**src/rtl/tlight_pkg.sv**
```systemverilog
// Shared lamp encodings, fault codes and lamp-sequence helpers for the traffic-light monitor.
package tlight_pkg;

    localparam logic [2:0] RED    = 3'b100;
    localparam logic [2:0] YELLOW = 3'b010;
    localparam logic [2:0] GREEN  = 3'b001;
    localparam logic [2:0] DARK   = 3'b000;

    typedef enum logic [2:0] {
        NONE        = 3'd0,
        ENCODING    = 3'd1,
        CONFLICT    = 3'd2,
        SEQUENCE    = 3'd3,
        DWELL_SHORT = 3'd4,
        DWELL_LONG  = 3'd5,
        STALL       = 3'd6
    } fault_code_e;

    function automatic logic is_onehot3(input logic [2:0] v);
        return (v == RED) || (v == YELLOW) || (v == GREEN);
    endfunction

    // Legal colour change only; callers decide whether a change happened at all.
    function automatic logic legal_step(input logic [2:0] from_c, input logic [2:0] to_c);
        logic ok;
        case (from_c)
            RED:     ok = (to_c == YELLOW);
            YELLOW:  ok = (to_c == RED) || (to_c == GREEN);
            GREEN:   ok = (to_c == YELLOW);
            default: ok = 1'b0;
        endcase
        return ok;
    endfunction

endpackage

```
**src/rtl/tlight_monitor_dwell.sv**
```systemverilog
// light_dwell_tracker: per-direction previous colour and dwell counter with sequence/dwell checks.
module light_dwell_tracker
    import tlight_pkg::*;
#(
    parameter int YELLOW_MIN = 2,
    parameter int YELLOW_MAX = 4,
    parameter int GREEN_MIN  = 10,
    parameter int GREEN_MAX  = 20
) (
    input  logic       clock,
    input  logic       reset,
    input  logic [2:0] lamp,
    input  logic       reload,
    output logic       seq_err,
    output logic       short_err,
    output logic       long_err,
    output logic       is_red
);

    localparam int DW = $clog2(GREEN_MAX + 2);
    localparam logic [DW-1:0] DWELL_SAT = DW'(GREEN_MAX + 1);
    localparam logic [DW-1:0] Y_MIN_C   = DW'(YELLOW_MIN);
    localparam logic [DW-1:0] Y_MAX_C   = DW'(YELLOW_MAX);
    localparam logic [DW-1:0] G_MIN_C   = DW'(GREEN_MIN);
    localparam logic [DW-1:0] G_MAX_C   = DW'(GREEN_MAX);
    localparam logic [DW-1:0] ONE_C     = DW'(1);

    logic [2:0]    prev_q, prev_d;
    logic [DW-1:0] dwell_q, dwell_d;
    logic          changed;

    // Next-state and violation flags from the current sample against the held colour.
    always_comb begin
        changed   = (lamp != prev_q);
        seq_err   = 1'b0;
        short_err = 1'b0;
        long_err  = 1'b0;
        is_red    = (lamp == RED);
        prev_d    = lamp;
        dwell_d   = dwell_q;

        if (reload || changed) begin
            dwell_d = ONE_C;
        end else if (dwell_q != DWELL_SAT) begin
            dwell_d = dwell_q + ONE_C;
        end else begin
            dwell_d = dwell_q;
        end

        if (changed && !reload) begin
            seq_err   = !legal_step(prev_q, lamp);
            short_err = ((prev_q == YELLOW) && (dwell_q < Y_MIN_C)) ||
                        ((prev_q == GREEN)  && (dwell_q < G_MIN_C));
        end else begin
            seq_err   = 1'b0;
            short_err = 1'b0;
        end

        // Fires only on the sample that first exceeds the maximum.
        if (!changed) begin
            long_err = ((lamp == YELLOW) && (dwell_q == Y_MAX_C)) ||
                       ((lamp == GREEN)  && (dwell_q == G_MAX_C));
        end else begin
            long_err = 1'b0;
        end
    end

    // Colour/dwell state register.
    always_ff @(posedge clock or posedge reset) begin
        if (reset) begin
            prev_q  <= RED;
            dwell_q <= '0;
        end else begin
            prev_q  <= prev_d;
            dwell_q <= dwell_d;
        end
    end

endmodule

```
**src/rtl/tlight_monitor.sv**
```systemverilog
// Conflict monitor and fail-safe gate on the ns/we lamp bus; forces flashing yellow on a fault.
// Optional macro TLMON_VIOL_CNT_EN adds the saturating viol_cnt output.
module tlight_monitor
    import tlight_pkg::*;
#(
    parameter int YELLOW_MIN = 2,
    parameter int YELLOW_MAX = 4,
    parameter int GREEN_MIN  = 10,
    parameter int GREEN_MAX  = 20,
    parameter int ALLRED_MAX = 3
) (
    input  logic       clock,
    input  logic       reset,
    input  logic [2:0] ns,
    input  logic [2:0] we,
    input  logic       clear,
    output logic [2:0] ns_safe,
    output logic [2:0] we_safe,
    output logic       fault,
    output logic [2:0] fault_code
`ifdef TLMON_VIOL_CNT_EN
    ,
    output logic [7:0] viol_cnt
`endif
);

    localparam int AW = $clog2(ALLRED_MAX + 2);
    localparam logic [AW-1:0] ALLRED_LIM = AW'(ALLRED_MAX);
    localparam logic [AW-1:0] ALLRED_SAT = AW'(ALLRED_MAX + 1);
    localparam logic [AW-1:0] A_ONE      = AW'(1);

    logic ns_seq, ns_short, ns_long, ns_red;
    logic we_seq, we_short, we_long, we_red;

    logic        enc_err, conflict_err, seq_err, short_err, long_err, stall_err;
    logic        both_red, viol;
    fault_code_e viol_code;

    logic [AW-1:0] allred_q, allred_d;
    logic [2:0]    ns_safe_q, ns_safe_d, we_safe_q, we_safe_d;
    logic          fault_q, fault_d, blink_q, blink_d;
    logic [2:0]    fault_code_q, fault_code_d;

    light_dwell_tracker #(
        .YELLOW_MIN(YELLOW_MIN), .YELLOW_MAX(YELLOW_MAX),
        .GREEN_MIN(GREEN_MIN),   .GREEN_MAX(GREEN_MAX)
    ) u_ns_trk (
        .clock(clock), .reset(reset), .lamp(ns), .reload(clear),
        .seq_err(ns_seq), .short_err(ns_short), .long_err(ns_long), .is_red(ns_red)
    );

    light_dwell_tracker #(
        .YELLOW_MIN(YELLOW_MIN), .YELLOW_MAX(YELLOW_MAX),
        .GREEN_MIN(GREEN_MIN),   .GREEN_MAX(GREEN_MAX)
    ) u_we_trk (
        .clock(clock), .reset(reset), .lamp(we), .reload(clear),
        .seq_err(we_seq), .short_err(we_short), .long_err(we_long), .is_red(we_red)
    );

    // Per-sample violation flags and lowest-code-wins priority.
    always_comb begin
        enc_err      = !is_onehot3(ns) || !is_onehot3(we);
        conflict_err = (ns != RED) && (we != RED);
        seq_err      = ns_seq || we_seq;
        short_err    = ns_short || we_short;
        long_err     = ns_long || we_long;
        both_red     = ns_red && we_red;
        stall_err    = both_red && (allred_q == ALLRED_LIM);
        viol         = enc_err || conflict_err || seq_err || short_err || long_err || stall_err;

        if (enc_err) begin
            viol_code = ENCODING;
        end else if (conflict_err) begin
            viol_code = CONFLICT;
        end else if (seq_err) begin
            viol_code = SEQUENCE;
        end else if (short_err) begin
            viol_code = DWELL_SHORT;
        end else if (long_err) begin
            viol_code = DWELL_LONG;
        end else if (stall_err) begin
            viol_code = STALL;
        end else begin
            viol_code = NONE;
        end
    end

    // All-red run counter, fault latch and output gate.
    always_comb begin
        allred_d     = allred_q;
        fault_d      = fault_q;
        fault_code_d = fault_code_q;
        blink_d      = blink_q;
        ns_safe_d    = ns;
        we_safe_d    = we;

        if (!both_red) begin
            allred_d = '0;
        end else if (clear) begin
            allred_d = A_ONE;
        end else if (allred_q != ALLRED_SAT) begin
            allred_d = allred_q + A_ONE;
        end else begin
            allred_d = allred_q;
        end

        if (viol || fault_q) begin
            ns_safe_d = blink_q ? DARK : YELLOW;
            we_safe_d = blink_q ? DARK : YELLOW;
            blink_d   = ~blink_q;
        end else begin
            ns_safe_d = ns;
            we_safe_d = we;
        end

        // A clear that coincides with a violation re-arms the code with the new one.
        if (viol) begin
            fault_d = 1'b1;
            if (!fault_q || clear) begin
                fault_code_d = viol_code;
            end else begin
                fault_code_d = fault_code_q;
            end
        end else if (clear) begin
            fault_d      = 1'b0;
            fault_code_d = NONE;
            blink_d      = 1'b0;
        end else begin
            fault_d      = fault_q;
            fault_code_d = fault_code_q;
        end
    end

    // Monitor state and registered outputs.
    always_ff @(posedge clock or posedge reset) begin
        if (reset) begin
            allred_q     <= '0;
            fault_q      <= 1'b0;
            fault_code_q <= NONE;
            blink_q      <= 1'b0;
            ns_safe_q    <= RED;
            we_safe_q    <= RED;
        end else begin
            allred_q     <= allred_d;
            fault_q      <= fault_d;
            fault_code_q <= fault_code_d;
            blink_q      <= blink_d;
            ns_safe_q    <= ns_safe_d;
            we_safe_q    <= we_safe_d;
        end
    end

    assign ns_safe    = ns_safe_q;
    assign we_safe    = we_safe_q;
    assign fault      = fault_q;
    assign fault_code = fault_code_q;

`ifdef TLMON_VIOL_CNT_EN
    logic [7:0] viol_cnt_q, viol_cnt_d;

    // Saturating violation-cycle count; only reset clears it.
    always_comb begin
        if (viol && (viol_cnt_q != 8'd255)) begin
            viol_cnt_d = viol_cnt_q + 8'd1;
        end else begin
            viol_cnt_d = viol_cnt_q;
        end
    end

    // Violation counter register.
    always_ff @(posedge clock or posedge reset) begin
        if (reset) begin
            viol_cnt_q <= 8'd0;
        end else begin
            viol_cnt_q <= viol_cnt_d;
        end
    end

    assign viol_cnt = viol_cnt_q;
`endif

endmodule
```
**config.mk**
```make
export PLATFORM = ihp-sg13g2
export DESIGN_NAME = tlight_monitor
export DESIGN_NICKNAME = d
export VERILOG_FILES = /design/src/rtl/tlight_pkg.sv /design/src/rtl/tlight_monitor_dwell.sv /design/src/rtl/tlight_monitor.sv
export SDC_FILE = /design/constraint.sdc
export NUM_CORES = 1
export LEC_CHECK = 0
export ABC_AREA = 1
export ABC_CLOCK_PERIOD_IN_PS = 1370
export CAP_MARGIN = 15
export CORE_MARGIN = 24
export CORE_UTILIZATION = 50
export CTS_BUF_LIST = sg13g2_buf_4 sg13g2_buf_8
export DETAILED_ROUTE_END_ITERATION = 10
export DONT_BUFFER_PORTS = 1
export GPL_ROUTABILITY_DRIVEN = 0
export PLACE_DENSITY = 0.64
export SLEW_MARGIN = 20
export SYNTH_ARGS = -nofsm -noshare
export SYNTH_HDL_FRONTEND = slang
export SYNTH_SLANG_ARGS = --single-unit
```
**constraint.sdc**
```tcl
create_clock -name clock -period 1.37 [get_ports clock]
set_clock_uncertainty 0.05 [all_clocks]
set_input_delay 0.2055 -clock clock [delete_from_list [all_inputs] [get_ports clock]]
set_output_delay 0.2055 -clock clock [all_outputs]
set_load 0.02 [all_outputs]
```
==> flow_summary.yaml, run 1 <==
die:
  io-pin-count: 19
  die-width_um: 127
  core_um2: 5910
  row_count: 20
  die-area_um2: 16000
  die_y_um: 127
  initial_utilization: 0.523
  tapCellCount: 0
timing:
  slew_headroom: 0.917
  fin_crit_ns: 1.32
  setup_slack_ns: 0.0537
  fin_tns_setup_ns: 0
  setup_viol: 0
  drv_slew: 0
  max_slew.worst_pin.slew_ns: 0.208
  timing.fmax_mhz: 760
  fin_crit_sh: 0.961
  rsz0062_at_grt: "true"
  drv_fanout: 0
  hold_viol: 0
route:
  drtIter0Drc: 62
  vias: 1498
  ant_nets: 0
  dr.pass1.iters: 4
  drc: 0
  metal2_length_um: 3080
  wl_metal4_um: 166
  wl_um: 5490
  wl_metal3_um: 2240
  via_per_inst: 5.78
  routedWlPerCell_um: 21.2
power_and_ir_drop:
  power.total_mw: 1.81
  p_leak_nw: 163
  p_per_area_nw_per_um2: 513
  peakVddDrop_mv: 4.58
cts:
  clk_pin_slew_ns: 0.04
  root_buffer: "buf_4"
  cts_buffer_depth: 2
  numCtsBuffers: 9
  cts_max_level: 3
  cts.sinks: 30
  cts_tree: "done"
  clock_latency_ns: 0.22
synth:
  netlist_instances: 224
  yosys_warnings: 1
  ys_seq_elements: 30
  yosys.area.top_type: "dfrbpq_1"
  synth_area_um2: 3090
  synth_area_leaders: "dfrbpq_1, nand2_1, nor2_1, inv_1, nand3_1"
  seq_area_frac_synth: 0.475
  syn_avg_cell_area_um2: 13.8
  synth_top_area_share: 0.475
  syn_nets: 233
  synth_cell_types: 25
global_route:
  grt_pass1_wl_um: 8770
  antenna_found_initial: 0
  grt-ovfl-total: 0
  track_usage: 0.0497
  grt_pass1_vias: 1457
  grt_max_degree: 9
layout:
  fin_nets: 268
  drive_gt1_frac: 0.170
  syn2layout_area_growth_pct: 14.3
  final_util: 0.598
  diodes: 0
setup_path:
  worstSetupPathType: "register to register"
  required_ns: 1.40
  cp_max_fo: 6
  startpoint_type: "register"
  critPathCaptureType: "register"
  arrival_ns: 1.35
placement:
  dp_hpwl_um: 4150
  place_ws_ns: 0.0313
  place.port_buffers: 0
worst_hold_path:
  min_path_type: "input pin to register"
run_status:
  status: "finished clean"
job:
  cap_viol_max_count: 0
==> metrics by stage <==
stage                     instances  hold WS (ns)  instance area (µm²)
after floorplan                 224         0.188                 3090
after global placement          231         0.190                 3150
after detailed placement        231         0.190                 3150
after CTS                       248       0.00329                 3390
after global routing            259       0.00277                 3530
final                           259        0.0210                 3530
==> metal layers <==
layer | vias to the layer above | GRT usage | share of wire
Metal5 | - | 0 | 0
Metal4 | 0 | 0 | 0.030
Metal3 | 31 | 0.0739 | 0.41
Metal2 | 662 | 0.132 | 0.56
Metal1 | 805 | - | -
==> registers in the layout (all words and copies together) (netlist names) <==
name	cells
fault	1
fault_code	3
u_ns_trk.prev_q	3
blink_q	1
u_ns_trk.dwell_q	5
u_we_trk.prev_q	3
ns_safe	3
u_we_trk.dwell_q	5
we_safe	3
allred_q	3
==> logic make-up after synthesis <==
logic type,share of synthesized area
XOR/XNOR,0.0375
AO/OA/AOI/OAI,0.0375
buffers and inverters,0.0804
flip-flops,0.475
AND/OR/NAND/NOR,0.370
==> timing repair <==
item                                   CTS  global route
endpoints found under the hold margin    6             2
hold buffers                             6             2
setup buffers                            0            10
gates resized for setup                  1            13
pin swaps                                0             8
setup endpoints to repair                1            11
==> worst paths after layout <==
check | startpoint | endpoint | slack [ns] | cells past startpoint
max in group asynchronous | reset | fault_code[0] | 0.73 | 3
worst min-delay path | we[0] | we_safe[0] | 0.02 | 2
worst max register to register | u_we_trk.prev_q[1] | ns_safe[1] | 0.05 | 9
worst max-delay path | u_we_trk.prev_q[1] | ns_safe[1] | 0.05 | 9
min in group asynchronous | reset | u_ns_trk.dwell_q[2] | 0.20 | 1
worst min register to register | u_we_trk.dwell_q[0] | u_we_trk.dwell_q[0] | 0.24 | 1
==> cell type report <==
cell class / instances / area [µm²]
clock buffer: 9 / 131
clock inverter: 2 / 10.9
fill: 328 / 2380
inverter: 42 / 252
multi-input combinational: 152 / 1400
sequential: 30 / 1480
timing repair buffer: 24 / 263
==> worst max-delay path: stages (launching register included) <==
cell	delay, ns
dfrbpq_2	0.21
xor2_1	0.13
nor3_2	0.13
nor2_1	0.07
nand2_1	0.04
nand3_1	0.12
nor2_2	0.11
nand3_1	0.10
buf_4	0.11
o21ai_1	0.10
==> power by group <==
group | switching [mW] | internal [mW]
sequential | 0.0227 | 1.20
clock | 0.206 | 0.244
combinational | 0.0770 | 0.0642
total | 0.306 | 1.51
==> synthesized netlist by cell type (all sizes together) <==
cell type,count
dfrbpq,30
xnor2,5
nor4,5
xor2,3
inv,42
a22oi,1
nand2,45
nor3,12
nor2,34
a21oi,6
a221oi,1
nor2b,5
nand3,19
nand2b,6
nand3b,3
o21ai,4
and2,1
nand4,2
==> placed cells by master, fill, tap and decap left out, types with 3 or more instances in the layout <==
master / Yosys / routed
xor2_1: 3 / 3
nor2b_2: 2 / 3
xnor2_1: 5 / 5
dlygate4sd3_1: 0 / 8
inv_1: 37 / 37
a21oi_1: 6 / 6
inv_4: 3 / 3
nor3_2: 4 / 4
nor4_1: 5 / 5
nand2_1: 42 / 38
nor2_1: 32 / 31
buf_1: 0 / 13
nor2_2: 2 / 3
inv_2: 2 / 4
buf_4: 0 / 11
nand3_1: 19 / 19
nand2_2: 3 / 7
nand2b_1: 4 / 4
o21ai_1: 4 / 4
dfrbpq_2: 0 / 6
nand3b_1: 3 / 3
dfrbpq_1: 30 / 24
nor3_1: 8 / 8
Note: power is estimated with default switching activity, not from simulation.
==> inputs of run 2 (changes only) <==
==> constraint.sdc (replaced) <==
create_clock -name clock -period 1.37 [get_ports clock]
set_clock_uncertainty 0.05 [all_clocks]
set_input_delay 0.0685 -clock clock [delete_from_list [all_inputs] [get_ports clock]]
set_output_delay 0.0685 -clock clock [all_outputs]
set_load 0.01 [all_outputs]
==> run 2 against run 1 <==
Compared with the run above: critical path depth rose by 3; sequential power barely moved; worst setup slack got worse by 0.0081 ns; wire length fell by 2.8%; worst hold slack improved by 0.023 ns; sequential share of layout area barely moved; cell count fell by 0.77%; first-iteration DRC count fell by 4.8%; core utilization barely moved; critical endpoint is now blink_q.
==> flow_summary.yaml, run 2 (synthesis gave the netlist of run 1 again) <==
run_status:
  status: "finished clean"
route:
  dr.pass1.iters: 4
  routedWlPerCell_um: 20.7
  vias: 1482
  drc: 0
  drtIter0Drc: 59
  ant_nets: 0
  via_per_inst: 5.77
  wl_um: 5330
cts:
  clk_pin_slew_ns: 0.04
  numCtsBuffers: 9
  cts_max_level: 3
  cts_tree: "done"
  cts.sinks: 30
  cts_buffer_depth: 2
  clock_latency_ns: 0.22
  root_buffer: "buf_4"
power_and_ir_drop:
  p_per_area_nw_per_um2: 511
  peakVddDrop_mv: 6.24
  p_leak_nw: 160
die:
  io-pin-count: 19
  die-width_um: 127
  die-area_um2: 16000
  row_count: 20
  tapCellCount: 0
  initial_utilization: 0.523
  core_um2: 5910
  die_y_um: 127
setup_path:
  critPathCaptureType: "register"
  worstSetupPathType: "input pin to register"
  path_cells: "dlygate4sd3_1 > nor3_2 > nor2_2 > nor2b_2 > nor2_1 > nand2_2 > nand3_1 > nor2_2 > nand3_1 > buf_4 > nand2b_2 > a21oi_1"
  required_ns: 1.42
  arrival_ns: 1.37
  critical-path-slowest-cell: "dlygate4sd3_1"
  cp_max_fo: 6
  crit_path_max_incr_delay_ns: 0.39
  rr_worst_depth: 12
  r2r_slack_ns: 0.06
  startpoint_type: "input pin"
global_route:
  track_usage: 0.0485
  grt_pass1_vias: 1447
  grt-ovfl-total: 0
  grt_pass1_wl_um: 8520
  grt_max_degree: 9
  antenna_found_initial: 0
timing:
  setup_slack_ns: 0.0456
  drv_slew: 0
  max_slew.worst_pin.slew_ns: 0.235
  hold_viol: 0
  fin_tns_setup_ns: 0
  slew_headroom: 0.906
  drv_fanout: 0
  fin_crit_ns: 1.32
  timing.fmax_mhz: 755
  setup_viol: 0
  fin_crit_sh: 0.967
layout:
  top_regs: "u_ns_trk.dwell_q (5), u_we_trk.dwell_q (5)"
  diodes: 0
  fin_nets: 266
  syn2layout_area_growth_pct: 14.2
  drive_gt1_frac: 0.167
  fillCellCount: 350
  final_cell_mix: "inv_1, nand2_1, nor2_1"
placement:
  dp_hpwl_um: 4070
  place_ws_ns: 0.0626
  place.port_buffers: 0
job:
  cap_viol_max_count: 0
worst_hold_path:
  min_path_type: "input pin to asynchronous set/reset pin"
run 2: per-stage QoR:
step	cell area [µm²]	cells	utilization	power (mW)	hold slack [ns]
after floorplan	3090	224	-	1.31	0.0507
after global placement	3150	231	0.532	1.33	0.0529
after detailed placement	3150	231	0.532	1.34	0.0529
after CTS	3450	252	0.584	1.81	0.0411
after global routing	3530	257	0.597	1.88	0.0401
final	3530	257	0.597	1.81	0.0437
run 2: worst paths after layout:
path,start,end
min in group clock,we[2],allred_q[2]
hold / removal,reset,u_we_trk.dwell_q[1]
hold reg to reg,u_we_trk.dwell_q[0],u_we_trk.dwell_q[0]
max in group asynchronous,reset,fault
setup / recovery,ns[0],blink_q
setup reg to reg,u_we_trk.prev_q[0],blink_q
run 2: worst max-delay path: cells and delay by family:
kind / cells / cell delay, ns
simple gates: 9 / 0.75
compound gates: 1 / 0.05
buf+inv: 2 / 0.50
run 2: per-layer routing:
metal,track usage,share of wire,wire (µm),vias to the layer above
Metal5,0,0,0,-
Metal1,-,-,-,793
Metal4,0,0.024,129,0
Metal2,0.128,0.55,2940,658
Metal3,0.0728,0.42,2260,31
run 2: cell type report:
cell class	count	area, µm²	share of cell area
Sequential cell	30	1480	0.419
Multi-Input combinational cell	152	1410	0.398
Timing Repair Buffer	22	258	0.0729
Inverter	42	249	0.0704
Clock buffer	9	131	0.0370
Clock inverter	2	10.9	0.00308
run 2: report_power, final:
part / switching [mW] / total (mW) / internal [mW]
sequential: 0.0177 / 1.21 / 1.20
clock: 0.206 / 0.449 / 0.244
combinational: 0.0780 / 0.141 / 0.0633
total: 0.301 / 1.81 / 1.50
run 2: timing repair:
action | CTS | global route
hold buffers | 10 | 0
setup endpoints to repair | 0 | 11
endpoints found under the hold margin | 25 | 0
gates resized for setup | 0 | 15
setup buffers | 0 | 6
